## config.mk

```make
export PLATFORM = asap7
export DESIGN_NAME = load_unit
export DESIGN_NICKNAME = d
export VERILOG_FILES = /design/src/rtl/load_unit.sv
export SDC_FILE = /design/constraint.sdc
export NUM_CORES = 1
export LEC_CHECK = 0
export ABC_AREA = 1
export BUFFER_PORTS_ARGS = -buffer_cell BUFx2_ASAP7_75t_R
export CAP_MARGIN = 40
export CORE_MARGIN = 1.2
export CORE_UTILIZATION = 53
export CORNER = TC
export DETAILED_ROUTE_END_ITERATION = 8
export PLACE_DENSITY = 0.82
export SYNTH_ARGS = -nofsm -noshare
export SYNTH_HDL_FRONTEND = slang
export SYNTH_SLANG_ARGS = --single-unit
export TNS_END_PERCENT = 20
```

## constraint.sdc

```tcl
# times in ps, capacitances in fF
create_clock -name clk -period 660 [get_ports clk]
set_clock_uncertainty 15 [all_clocks]
set_input_delay 165 -clock clk [delete_from_list [all_inputs] [get_ports clk]]
set_output_delay 165 -clock clk [all_outputs]
set_load 1 [all_outputs]
```

## src/rtl/load_unit.sv

```systemverilog
// RV32I load unit: takes a load request, issues one word-aligned read, then extracts and extends the addressed byte, halfword or word.
// Latency: mem_re one cycle after accept; response one cycle after mem_rvalid, and one cycle after accept for misaligned/illegal loads.
// Backpressure: one load in flight; req_ready stays low until the response handshakes; response fields hold while resp_ready is low.
//
// Ports:
//   clk, rst                 clock (rising edge), asynchronous active-high reset
//   req_valid/req_ready      load request handshake carrying instr and daddr
//   mem_re, mem_addr         one-cycle read strobe and word-aligned address
//   mem_rvalid, mem_rdata    read data return (little-endian word)
//   resp_valid/resp_ready    response handshake to writeback
//   resp_data, resp_rd       extended load result and destination register
//   resp_err, resp_err_code  fault flag; 01 misaligned, 10 illegal funct3, 11 timeout
module load_unit #(
    parameter int TIMEOUT_CYCLES = 16
) (
    input  logic        clk,
    input  logic        rst,
    input  logic        req_valid,
    output logic        req_ready,
    input  logic [31:0] instr,
    input  logic [31:0] daddr,
    output logic        mem_re,
    output logic [31:0] mem_addr,
    input  logic        mem_rvalid,
    input  logic [31:0] mem_rdata,
    output logic        resp_valid,
    input  logic        resp_ready,
    output logic [31:0] resp_data,
    output logic [4:0]  resp_rd,
    output logic        resp_err,
    output logic [1:0]  resp_err_code
);

    typedef enum logic [1:0] {
        IDLE     = 2'd0,
        WAIT_MEM = 2'd1,
        RESP     = 2'd2
    } state_t;

    localparam logic [7:0] CNT_LAST = 8'(TIMEOUT_CYCLES - 1);

    state_t      state;
    state_t      state_nxt;
    logic [2:0]  funct3_q;
    logic [1:0]  off_q;
    logic [7:0]  cnt;
    logic        accept;
    logic [2:0]  req_f3;
    logic        f3_illegal;
    logic        misaligned;
    logic        timeout_hit;
    logic [7:0]  sel_byte;
    logic [15:0] sel_half;
    logic [31:0] ext_data;
    logic        unused_instr;

    // Only funct3 and rd are meaningful to this unit.
    assign unused_instr = ^{instr[31:15], instr[6:0]};

    assign req_ready   = (state == IDLE) && !rst;
    assign accept      = req_valid && req_ready;
    assign resp_valid  = (state == RESP);
    assign req_f3      = instr[14:12];
    assign timeout_hit = (cnt == CNT_LAST);

    // Illegal funct3 takes priority over misalignment.
    assign f3_illegal = (req_f3 == 3'b011) || (req_f3 == 3'b110) || (req_f3 == 3'b111);
    assign misaligned = (((req_f3 == 3'b001) || (req_f3 == 3'b101)) && daddr[0])
                     || ((req_f3 == 3'b010) && (daddr[1:0] != 2'b00));

    // Lane selection from the latched byte offset.
    always_comb begin
        sel_byte = mem_rdata[7:0];
        case (off_q)
            2'd0:    sel_byte = mem_rdata[7:0];
            2'd1:    sel_byte = mem_rdata[15:8];
            2'd2:    sel_byte = mem_rdata[23:16];
            default: sel_byte = mem_rdata[31:24];
        endcase
    end

    assign sel_half = off_q[1] ? mem_rdata[31:16] : mem_rdata[15:0];

    always_comb begin
        ext_data = '0;
        case (funct3_q)
            3'b000:  ext_data = {{24{sel_byte[7]}}, sel_byte};
            3'b100:  ext_data = {24'h0, sel_byte};
            3'b001:  ext_data = {{16{sel_half[15]}}, sel_half};
            3'b101:  ext_data = {16'h0, sel_half};
            3'b010:  ext_data = mem_rdata;
            default: ext_data = '0;
        endcase
    end

    always_ff @(posedge clk or posedge rst) begin
        if (rst) begin
            state <= IDLE;
        end else begin
            state <= state_nxt;
        end
    end

    always_comb begin
        state_nxt = state;
        case (state)
            IDLE: begin
                if (accept) begin
                    state_nxt = (f3_illegal || misaligned) ? RESP : WAIT_MEM;
                end
            end
            WAIT_MEM: begin
                // Data arriving on the timeout cycle still completes normally.
                if (mem_rvalid || timeout_hit) begin
                    state_nxt = RESP;
                end
            end
            RESP: begin
                if (resp_ready) begin
                    state_nxt = IDLE;
                end
            end
            default: state_nxt = IDLE;
        endcase
    end

    always_ff @(posedge clk or posedge rst) begin
        if (rst) begin
            funct3_q      <= '0;
            off_q         <= '0;
            cnt           <= '0;
            mem_re        <= 1'b0;
            mem_addr      <= '0;
            resp_data     <= '0;
            resp_rd       <= '0;
            resp_err      <= 1'b0;
            resp_err_code <= '0;
        end else begin
            mem_re <= 1'b0;
            case (state)
                IDLE: begin
                    if (accept) begin
                        funct3_q <= req_f3;
                        off_q    <= daddr[1:0];
                        resp_rd  <= instr[11:7];
                        if (f3_illegal) begin
                            resp_err      <= 1'b1;
                            resp_err_code <= 2'b10;
                            resp_data     <= '0;
                        end else if (misaligned) begin
                            resp_err      <= 1'b1;
                            resp_err_code <= 2'b01;
                            resp_data     <= '0;
                        end else begin
                            mem_addr <= {daddr[31:2], 2'b00};
                            mem_re   <= 1'b1;
                            cnt      <= '0;
                        end
                    end
                end
                WAIT_MEM: begin
                    if (mem_rvalid) begin
                        resp_data     <= ext_data;
                        resp_err      <= 1'b0;
                        resp_err_code <= 2'b00;
                    end else if (timeout_hit) begin
                        resp_data     <= '0;
                        resp_err      <= 1'b1;
                        resp_err_code <= 2'b11;
                    end else begin
                        cnt <= cnt + 8'd1;
                    end
                end
                default: begin
                end
            endcase
        end
    end

endmodule

```

After elaboration in Yosys (flattened, before gate mapping)
Index checks and enable logic that the tools add are counted.

Flip-flop bits (word level): 86. Output and inout port bits: 75.

$add $sub $neg: 1. Equal/unequal tests: 24. Mux-type cells: 36. Bitwise logic cells: 2. Reductions and logical operators: 21.

Operators by type and width (number): 32-bit two-way mux (5); 32-bit case mux with 5 select lines (1); 32-bit case mux with 2 select lines (1); 8-bit two-way mux (5); 8-bit case mux with 3 select lines (1); 2-bit two-way mux (9); 16-bit two-way mux (1); 8-bit case mux with 2 select lines (1); 3-bit == test, second input constant (5); 2-bit != test, second input constant (6); 3-bit by 2-bit == test with 1-bit output, second input constant (3); 1-bit two-way mux (9); 8-bit by 1-bit adder with 8-bit output, second input constant (1); 8-bit by 4-bit == test with 1-bit output, second input constant (1); 4-bit AND reduction (2); 3-bit by 1-bit == test with 1-bit output, second input constant (2); 1-bit logical OR (6); 3-bit != test, second input constant (2); 2-bit case mux with 3 select lines (1); 6-bit AND reduction (1); 2-bit by 1-bit == test with 1-bit output, second input constant (2); 2-bit == test, second input constant (2); 1-bit logical AND (4); 2-bit logical NOT (2); 9 further kinds (11).

Longest topological paths before layout
Gate-level depths: netlist (run 1).

Word-level depth: 8. Mapped depth: 9. Gate-level depth less buffers: 7.

Worst setup path before layout (run 1)
OpenSTA, ideal clock, no wires.

Path kind: input to register. Start point: in rst. End point: reg state[1]. Setup time: 19.0 ps. Arrival time: 575.7 ps. Data required time: 626.0 ps. Setup slack: 50.4 ps. Stages: 7. Path through: INVx1 > AO21x1 > OAI21x1 > BUFx6f > NOR2x2 > BUFx6f > AO21x1.

Word-level cells in the longest chain between the ends: 5.

RTL lines: start, declared (RTL line 17) `input logic rst,`; 1-bit logical NOT (no source line); 1-bit logical AND (RTL line 60) `assign req_ready = (state == IDLE) && !rst;`; 1-bit logical AND (RTL line 61) `assign accept = req_valid && req_ready;`; 2-bit != test (no source line); 3-bit AND reduction (no source line); end signal, assigned (RTL line 100) `state <= state_nxt;`; end, declared (RTL line 42) `state_t state;`.

Every way passes these cells. A chain may end at the register's enable or synchronous reset.

Worst setup path in the final report (run 1)
Start point: reg state[0]. End point: out req_ready.

Word-level cells in the longest chain between the ends: 2.

RTL lines: 2-bit logical NOT (RTL line 60); 1-bit logical AND (RTL line 60); end, declared (RTL line 19) `output logic req_ready,`.

Every way passes these cells.

==> flow_summary_export.csv, run 1 <==
group,metric,value,unit
setup_path,cp-end-kind,"output pin",
drt,dr.first_iter.drc_count,82,
clocking,clk_pin_slew,26,ps
die,dieArea,205,um^2
clocking,cts_buffer_depth,2,
hold_path,min_to,"resp_data[12]$_DFFE_PP0P_",
sta,setup_viol,0,
finish,nets,889,
sta,clock.fmax,2370,MHz
die,num_io_pins,176,
hold_path,hold_path.class,"reg2reg",
setup_path,worstPathRequired,480,ps
outcome,status,"finished, final reports clean",
drt,wirelength,1540,um
sta,rsz0062_at_grt,"false",
drt,drc_errors,0,
clocking,cts_made_buffers,9,
global_route,grt_pass1_vias,5256,
finish,syn_to_final_growth,23.3,%
place,routabilityCongestion,0.598,
finish,n_fill_cell,755,
clocking,ctsHoldBuffers,0,
place,pre_cts_slack,177,ps
hold_path,whs_path_depth,1,
drt,routed_via_density,6.19,
sta,period_needed,422,ps
setup_path,r2r-end,"resp_data[27]$_DFFE_PP0P_",
global_route,grt_start_max_net_pins,62,
synth,ys_ff_latch,86,
drt,ant_nets,0,
synth,yosys.area.top_type_share,43.4,%
setup_path,path_class,"reg2out",
setup_path,ff2ff_setup_slack,252,ps
setup_path,cp_max_fo,8,
clocking,root_buffer,"BUFx4",
finish,antennaDiodeCount,0,
global_route,grt.overflow.total,0,
global_route,grt_pass1_wl,2530,um
sta,fin_crit_sh,63.9,%
synth,yosysSeqAreaShare,43.4,%
die,die_w,14.3,um
sta,slew_violations,0,
drt,vias,5444,
synth,synth_ff_type,"DFFASRHQNx1",
synth,synth_cells,563,
setup_path,timing.rr.start,"off_q[1]$_DFFE_PP0P_",
clocking,clock_latency,65,ps
sta,hold_violations,0,
power,peakVddDrop,0.00293,V
synth,synth_cell_types,27,
clocking,cts_resized,0,
synth,synth_most_common_cell,"INVx1",
finish,drive_gt1_share,28.1,%
die,die_y,14.3,um
sta,fin_tns_setup,0,ps
hold_path,hp-start,"resp_data[12]$_DFFE_PP0P_",
setup_path,cp-start-kind,"flip-flop",
clocking,clkSinkCount,86,
global_route,globalRouteTotalUtil,9.34,%
drt,wl_per_cell,1.76,um
synth,synthTopCellsByCount,"INVx1, DFFASRHQNx1, OAI21x1, AO21x1, NOR2x1",
place,dp_hpwl,1230,um
sta,setup_ws,238,ps
place,port_buffers,149,
clocking,cts_tree,"built",
setup_path,r2r_cells,7,
power,leakage,64.0,nW
synth,synthTopCellsByArea,"DFFASRHQNx1, OAI21x1, AO21x1, INVx1, NOR2x1",
sta,max_slew_margin,36.2,%
sta,tightest_slew,204,ps
clocking,htreeDepth,3,
flow_run,maxCapViolations,0,
die,rows,43,
die,core,137,um^2
synth,synth_area_per_cell,0.134,um^2
clocking,cts_setup_buffers,0,
die,start_util,54.8,%
synth,yosys_warnings,1,
setup_path,crit_arrival,242,ps
synth,yosysTopAreaCell,"DFFASRHQNx1",
synth,async_flop_share,100,%
synth,syn-cell-area,75.2,um^2
power,powerDensity,8110,nW/um^2
drt,first_pass_iters,4,
==> routing by layer <==
metal | share of wire [%] | up-vias | global-route usage (%) | wire length (um)
M1 | - | 2117 | - | -
M2 | 35 | 2895 | 19.9 | 539
M3 | 49 | 324 | 18.5 | 753
M4 | 9.0 | 108 | 2.78 | 139
M5 | 7.3 | 0 | 4.69 | 112
M6 | 0 | 0 | 0 | 0
M7 | 0 | - | 0 | 0
==> logic make-up (layout without fill, tap and decap cells) <==
group | Yosys count | after routing | share of synthesized area, %
buf+inv | 142 | 286 | 10.1
xor+xnor | 2 | 2 | 0.427
compound gates | 158 | 158 | 22.6
other cells | 2 | 88 | 0.116
flops | 86 | 86 | 43.4
simple gates | 173 | 173 | 23.3
==> how the worst max path moves through the flow <==
stage	startpoint	end	depth (start not counted)
2_1_floorplan	rst	state[1]$_DFFE_PP0P_	7
3_3_place_gp	rst	resp_err_code[0]$_DFFE_PP0P_	8
3_5_place_dp	rst	resp_err_code[0]$_DFFE_PP0P_	8
4_1_cts	state[0]$_DFFE_PP0P_	req_ready	3
5_1_grt	state[0]$_DFFE_PP0P_	req_ready	3
6_report	state[0]$_DFFE_PP0P_	req_ready	3
==> cells in the final DEF (no fill, tap or decap), types with 3 or more instances in the layout <==
cell and n:
BUFx2 152, INVx1 108, DFFASRHQNx1 86, TIEHIx1 86, OAI21x1 81, AO21x1 55
NOR2x1 52, NAND2x1 42, AND2x2 29, NOR3x1 21, AOI21x1 10, OR3x1 9
BUFx4 9, AND3x1 8, OAI22x1 8, NOR2x2 6, BUFx3 6, INVx2 5
NAND2x2 3
==> layout make-up <==
cell class              count  area [um^2]  area share, %
inverters                 113         5.02           5.41
multi-input cells         333         34.9           37.6
clock inverters             2        0.175          0.189
clock buffers              14         1.52           1.64
well taps                  86         2.51           2.71
repair buffers            157         12.1           13.1
tie cells                  88         3.85           4.15
flip-flops and latches     86         32.6           35.2
==> flip-flops by register name, indices dropped and copies added (netlist names) <==
name,cells
resp_err,1
mem_addr,30
off_q,2
funct3_q,3
resp_err_code,2
cnt,8
resp_data,32
state,2
resp_rd,5
mem_re,1
==> worst max-delay path: stages (launching register included) <==
cell and delay (ps):
DFFASRHQNx1 88, NAND2x2 32, NOR2x2 28, BUFx2 28
==> where the power goes <==
part           leakage (nW)  switching (mW)  total [mW]  internal (mW)
logic                  48.3           0.233       0.402          0.169
registers              13.6          0.0424       0.256          0.214
clock network          2.03          0.0511      0.0930         0.0419
==> through the flow <==
stage               cell area (um^2)  power [mW]  utilization [%]  std cells  hold WS (ps)
finish                          92.7       0.751             67.5        879          40.6
global route                    92.7       0.785             67.5        879          41.2
CTS                             91.9       0.754             67.0        877          40.7
detailed placement              90.2       0.663             65.7        861          41.5
global placement                90.2       0.656             65.7        861          41.7
floorplan                       78.9       0.577                -        649          39.8
Note: power is estimated with default switching activity, not from simulation.
==> run 2, diff against run 1 <==
--- a/config.mk
+++ b/config.mk
@@ -9,10 +9,10 @@
 export BUFFER_PORTS_ARGS = -buffer_cell BUFx2_ASAP7_75t_R
 export CAP_MARGIN = 40
 export CORE_MARGIN = 1.2
-export CORE_UTILIZATION = 53
+export CORE_UTILIZATION = 48
 export CORNER = TC
 export DETAILED_ROUTE_END_ITERATION = 8
-export PLACE_DENSITY = 0.82
+export PLACE_DENSITY = 0.78
 export SYNTH_ARGS = -nofsm -noshare
 export SYNTH_HDL_FRONTEND = slang
 export SYNTH_SLANG_ARGS = --single-unit
==> constraint.sdc (replaced) <==
# times in ps, capacitances in fF
create_clock -name clk -period 350 [get_ports clk]
set_clock_uncertainty 15 [all_clocks]
set_input_delay 87.5 -clock clk [delete_from_list [all_inputs] [get_ports clk]]
set_output_delay 87.5 -clock clk [all_outputs]
set_load 1 [all_outputs]
==> flow_summary_export.csv, run 2 (same netlist as run 1, synthesis figures left out) <==
group,metric,value,unit
outcome,status,"finished, final reports clean",
finish,antennaDiodeCount,0,
finish,mostFrequentLayoutCells,"BUFx2, INVx1, DFFASRHQNx1, TIEHIx1, OAI21x1",
sta,clock.fmax,3000,MHz
global_route,grt_pass1_wl,2590,um
setup_path,r2r-end,"resp_data[25]$_DFFE_PP0P_",
setup_path,worstPathRequired,248,ps
setup_path,cp-end-kind,"output pin",
place,place_area,91.6,um^2
sta,fin_crit_sh,95.3,%
sta,max_slew_margin,46.5,%
setup_path,ff2ff_setup_slack,36,ps
clocking,clock_latency,67,ps
clocking,htreeDepth,3,
power,peakVddDrop,0.00435,V
drt,vias,5496,
clocking,cts_resized,0,
setup_path,crit_arrival,231,ps
clocking,clk_pin_slew,31,ps
setup_path,timing.rr.start,"state[0]$_DFFE_PP0P_",
flow_run,maxCapViolations,0,
sta,period_needed,333,ps
sta,hold_slack,20.1,ps
die,core,151,um^2
setup_path,r2r_cells,6,
finish,fin_util,62.6,%
place,dp_hpwl,1260,um
global_route,globalRouteTotalUtil,8.78,%
clocking,root_buffer,"BUFx4",
sta,slew_violations,0,
finish,stdcell_area,94.4,um^2
sta,tightest_slew,171,ps
setup_path,endpoint,"req_ready",
sta,rsz0062_at_grt,"false",
finish,largest_reg_flops,32,
drt,wirelength,1580,um
sta,fin_tns_setup,0,ps
finish,layout_commonest_cell,"BUFx2",
finish,reg_top3,"resp_data (32), mem_addr (30), cnt (8)",
die,rows,45,
drt,routed_via_density,6.15,
die,start_util,49.8,%
sta,setup_viol,0,
setup_path,cp_max_fo,8,
power,power,1.44,mW
place,port_buffers,149,
finish,drive_gt1_share,29.1,%
clocking,cts_tree,"built",
drt,ant_nets,0,
clocking,clkSinkCount,86,
finish,nets,900,
power,powerDensity,15200,nW/um^2
drt,wl_per_cell,1.77,um
finish,n_fill_cell,780,
sta,hold_violations,0,
place,routabilityCongestion,0.603,
hold_path,hold_path.class,"in2reg",
setup_path,crit_start,"state[0]$_DFFE_PP0P_",
finish,largest-register,"resp_data",
global_route,grt_start_max_net_pins,87,
die,dieArea,222,um^2
finish,syn_to_final_growth,25.6,%
die,num_io_pins,176,
drt,first_pass_iters,4,
setup_path,cp-start-kind,"flip-flop",
die,die_w,14.9,um
clocking,cts_made_buffers,9,
drt,drc_errors,0,
global_route,grt.overflow.total,0,
drt,dr.first_iter.drc_count,101,
global_route,grt_pass1_vias,5294,
power,leakage,65.0,nW
setup_path,path_class,"reg2out",
clocking,cts_buffer_depth,2,
die,die_y,14.9,um
-- run 2: cell types whose count changed in the layout (fill, tap and decap cells not counted), sizes merged --
| cell | before | now |
|---|---|---|
| BUF | 171 | 177 |
| CKINVDC | 0 | 5 |
-- run 2: critical path, cell delays in order (launching register included) --
cell,delay [ps]
DFFASRHQNx1,80
NAND2x2,29
NOR2x2,26
BUFx2,28
-- run 2: worst min path at each step --
stage / from / endpoint / slack (ps) / cells past startpoint
2_1_floorplan: resp_data[10]$_DFFE_PP0P_ / resp_data[10]$_DFFE_PP0P_ / 40 / 1
3_3_place_gp: resp_data[12]$_DFFE_PP0P_ / resp_data[12]$_DFFE_PP0P_ / 41 / 1
3_5_place_dp: resp_data[14]$_DFFE_PP0P_ / resp_data[14]$_DFFE_PP0P_ / 42 / 1
4_1_cts: daddr[4] / mem_addr[4]$_DFFE_PP0P_ / 18 / 2
5_1_grt: daddr[4] / mem_addr[4]$_DFFE_PP0P_ / 14 / 2
6_report: daddr[4] / mem_addr[4]$_DFFE_PP0P_ / 20 / 2
-- run 2: final cells by class --
cell class                 count  area, um^2  share of cell area (%)
clock buffer                   9       0.919                   0.973
clock inverter                 7        1.79                    1.90
tie                           88        3.85                    4.08
tap                           90        2.62                    2.78
inverter                     113        5.03                    5.33
timing repair buffer         168        12.8                    13.5
multi-input combinational    333        34.9                    36.9
sequential                    86        32.6                    34.5
-- run 2: report_power, final --
part	switching [mW]	internal, mW
Clock	0.118	0.0604
Combinational	0.452	0.332
Sequential	0.0717	0.403
Total	0.641	0.795
-- run 2: metal layers --
| layer | GRT usage [%] | wire length (um) | part of all wire [%] | vias to the layer above |
|---|---|---|---|---|
| M1 | - | - | - | 2139 |
| M2 | 19.4 | 584 | 37 | 2928 |
| M3 | 16.9 | 748 | 47 | 329 |
| M4 | 2.73 | 141 | 8.9 | 100 |
| M5 | 4.26 | 107 | 6.8 | 0 |
| M6 | 0 | 0 | 0 | 0 |
| M7 | 0 | 0 | 0 | - |
-- run 2: what timing repair did --
item / in CTS / in global routing
endpoints found under the setup margin: 0 / 1
hold buffers: 0 / 0
setup buffers: 0 / 1
-- run 2: stage by stage --
step	std cells	setup WS, ps
after floorplan	649	5.77
after global placement	877	37.7
after detailed placement	877	34.7
after CTS	893	1.30
after global routing	894	8.43
final	894	16.6
==> run 3, diff against run 2 <==
--- a/config.mk
+++ b/config.mk
@@ -6,13 +6,16 @@
 export NUM_CORES = 1
 export LEC_CHECK = 0
 export ABC_AREA = 1
+export ABC_CLOCK_PERIOD_IN_PS = 350
 export BUFFER_PORTS_ARGS = -buffer_cell BUFx2_ASAP7_75t_R
 export CAP_MARGIN = 40
+export CELL_PAD_IN_SITES_DETAIL_PLACEMENT = 1
+export CELL_PAD_IN_SITES_GLOBAL_PLACEMENT = 1
 export CORE_MARGIN = 1.2
-export CORE_UTILIZATION = 48
+export CORE_UTILIZATION = 37
 export CORNER = TC
 export DETAILED_ROUTE_END_ITERATION = 8
-export PLACE_DENSITY = 0.78
+export PLACE_DENSITY_LB_ADDON = 0.1
 export SYNTH_ARGS = -nofsm -noshare
 export SYNTH_HDL_FRONTEND = slang
 export SYNTH_SLANG_ARGS = --single-unit
==> flow_summary_export.csv, run 3 (same netlist as run 1, synthesis figures left out) <==
group,metric,value,unit
finish,drive_gt1_share,29.2,%
die,core,199,um^2
die,rows,52,
clocking,clk_pin_slew,32,ps
finish,largest-register,"resp_data",
global_route,grt_start_max_net_pins,87,
finish,nets,901,
sta,max_slew_margin,23.4,%
power,power_frac_seq,33.1,%
global_route,grt_pass1_wl,2800,um
flow_run,maxCapViolations,0,
setup_path,worstPathCellList,"NAND2x2 > NOR2x2 > BUFx2",
clocking,htreeDepth,3,
place,port_buffers,149,
setup_path,cp_max_fo,8,
setup_path,path_class,"reg2out",
clocking,cts_made_buffers,9,
setup_path,r2r-end,"resp_data[25]$_DFFE_PP0P_",
power,power_switching,0.644,mW
power,p_sw_share,44.7,%
global_route,grt_pass1_vias,5483,
setup_path,cp_slowest_stage_delay,77,ps
setup_path,ff2ff_setup_slack,37,ps
finish,syn_to_final_growth,25.4,%
sta,tightest_slew,245,ps
hold_path,hold_path.class,"in2reg",
drt,dr.first_iter.drc_count,82,
power,peakVddDrop,0.00390,V
clocking,root_buffer,"BUFx4",
setup_path,crit_start,"state[0]$_DFFE_PP0P_",
power,power,1.44,mW
hold_path,hp-start,"daddr[20]",
drt,ant_nets,0,
setup_path,cp-end-kind,"output pin",
sta,setup_viol,0,
finish,antennaDiodeCount,0,
setup_path,r2r_cells,7,
setup_path,crit_slowest_cell,"DFFASRHQNx1",
place,pre_cts_slack,32.6,ps
place,dp_hpwl,1390,um
clocking,clock_latency,67,ps
finish,mostFrequentLayoutCells,"BUFx2, INVx1, DFFASRHQNx1, TIEHIx1, OAI21x1",
setup_path,cp-start-kind,"flip-flop",
power,powerDensity,15300,nW/um^2
hold_path,min_to,"mem_addr[20]$_DFFE_PP0P_",
finish,layout_commonest_cell,"BUFx2",
die,dieArea,277,um^2
setup_path,timing.rr.start,"off_q[1]$_DFFE_PP0P_",
finish,largest_reg_flops,32,
drt,wirelength,1760,um
sta,rsz0062_at_grt,"false",
drt,first_pass_iters,3,
drt,vias,5425,
sta,slew_violations,0,
sta,fin_crit_sh,93.9,%
clocking,clkSinkCount,86,
outcome,status,"finished, final reports clean",
clocking,cts_tree,"built",
power,p_int,0.796,mW
global_route,grt.overflow.total,0,
drt,drc_errors,0,
power,pwr-share-clk,12.2,%
drt,wl_per_cell,1.93,um
sta,hold_violations,0,
finish,multi_input_area,34.9,um^2
finish,fin_cells,909,
clocking,cts_buffer_depth,2,
drt,routed_via_density,5.97,
die,die_y,16.7,um
sta,period_needed,329,ps
sta,clock.fmax,3040,MHz
sta,fin_tns_setup,0,ps
clocking,ctsHoldBuffers,0,
sta,setup_ws,21.3,ps
clocking,cts_setup_buffers,0,
finish,n_fill_cell,1402,
die,num_io_pins,176,
place,place_inst,892,
power,leakage,65.0,nW
die,start_util,37.7,%
die,die_w,16.7,um
power,comb_power_share,54.7,%
global_route,globalRouteTotalUtil,7.79,%
finish,reg_top3,"resp_data (32), mem_addr (30), cnt (8)",
place,routabilityCongestion,0.542,
finish,seq_area,32.6,um^2
setup_path,worstPathRequired,248,ps
clocking,cts_resized,0,
hold_path,whs_path_depth,2,
setup_path,crit_arrival,226,ps
==> run 3: changes by cell type in the layout (fill, tap and decap cells not counted) <==
cell	change
INVx4	+1
BUFx3	+1
CKINVDCx5p33	-3
INVx6	+1
INVx3	+1
==> run 3: worst max-delay path by stage <==
stage,end,cells after the start,slack [ps]
3_3_place_gp,resp_data[24]$_DFFE_PP0P_,8,35
2_1_floorplan,resp_data[0]$_DFFE_PP0P_,7,6
6_report,req_ready,3,21
5_1_grt,req_ready,3,9
4_1_cts,req_ready,3,0.2
3_5_place_dp,resp_err_code[0]$_DFFE_PP0P_,8,33
==> run 3: layout make-up <==
type / count / area share [%]
clock buffer: 9 / 0.974
tap: 104 / 3.22
clock inverter: 7 / 1.18
tie: 88 / 4.08
timing repair buffer: 169 / 13.6
inverter: 113 / 5.34
multi-input combinational: 333 / 37.0
sequential: 86 / 34.6
==> run 3: power by group through the flow <==
stage,Clock [mW],Combinational (mW),Sequential [mW]
after CTS,0.180,0.798,0.479
after global placement,0,0.787,0.485
after floorplan,0,0.607,0.480
after global routing,0.191,0.837,0.484
final,0.176,0.788,0.476
after detailed placement,0,0.796,0.487
==> run 3: stage by stage <==
step	utilization [%]	area [um^2]	hold slack, ps
finish	47.3	94.3	19.0
global route	47.3	94.3	12.2
detailed placement	46.2	92.1	41.6
global placement	46.2	92.1	41.5
CTS	47.2	94.2	16.8
floorplan	-	79.0	39.8
==> run 3: critical path, delay by kind of cell (launching register included) <==
family        cells  cell delay (ps)
simple gates      2               53
flops             1               77
buf+inv           1               28
==> run 3: layer usage <==
metal	GRT usage, %	up-vias	part of all wire (%)	routed length [um]
M4	2.35	90	7.1	124
M7	0	-	0	0
M1	-	2141	-	-
M3	14.9	262	46	812
M6	0	0	0	0
M2	18.0	2932	42	734
M5	3.04	0	4.9	86
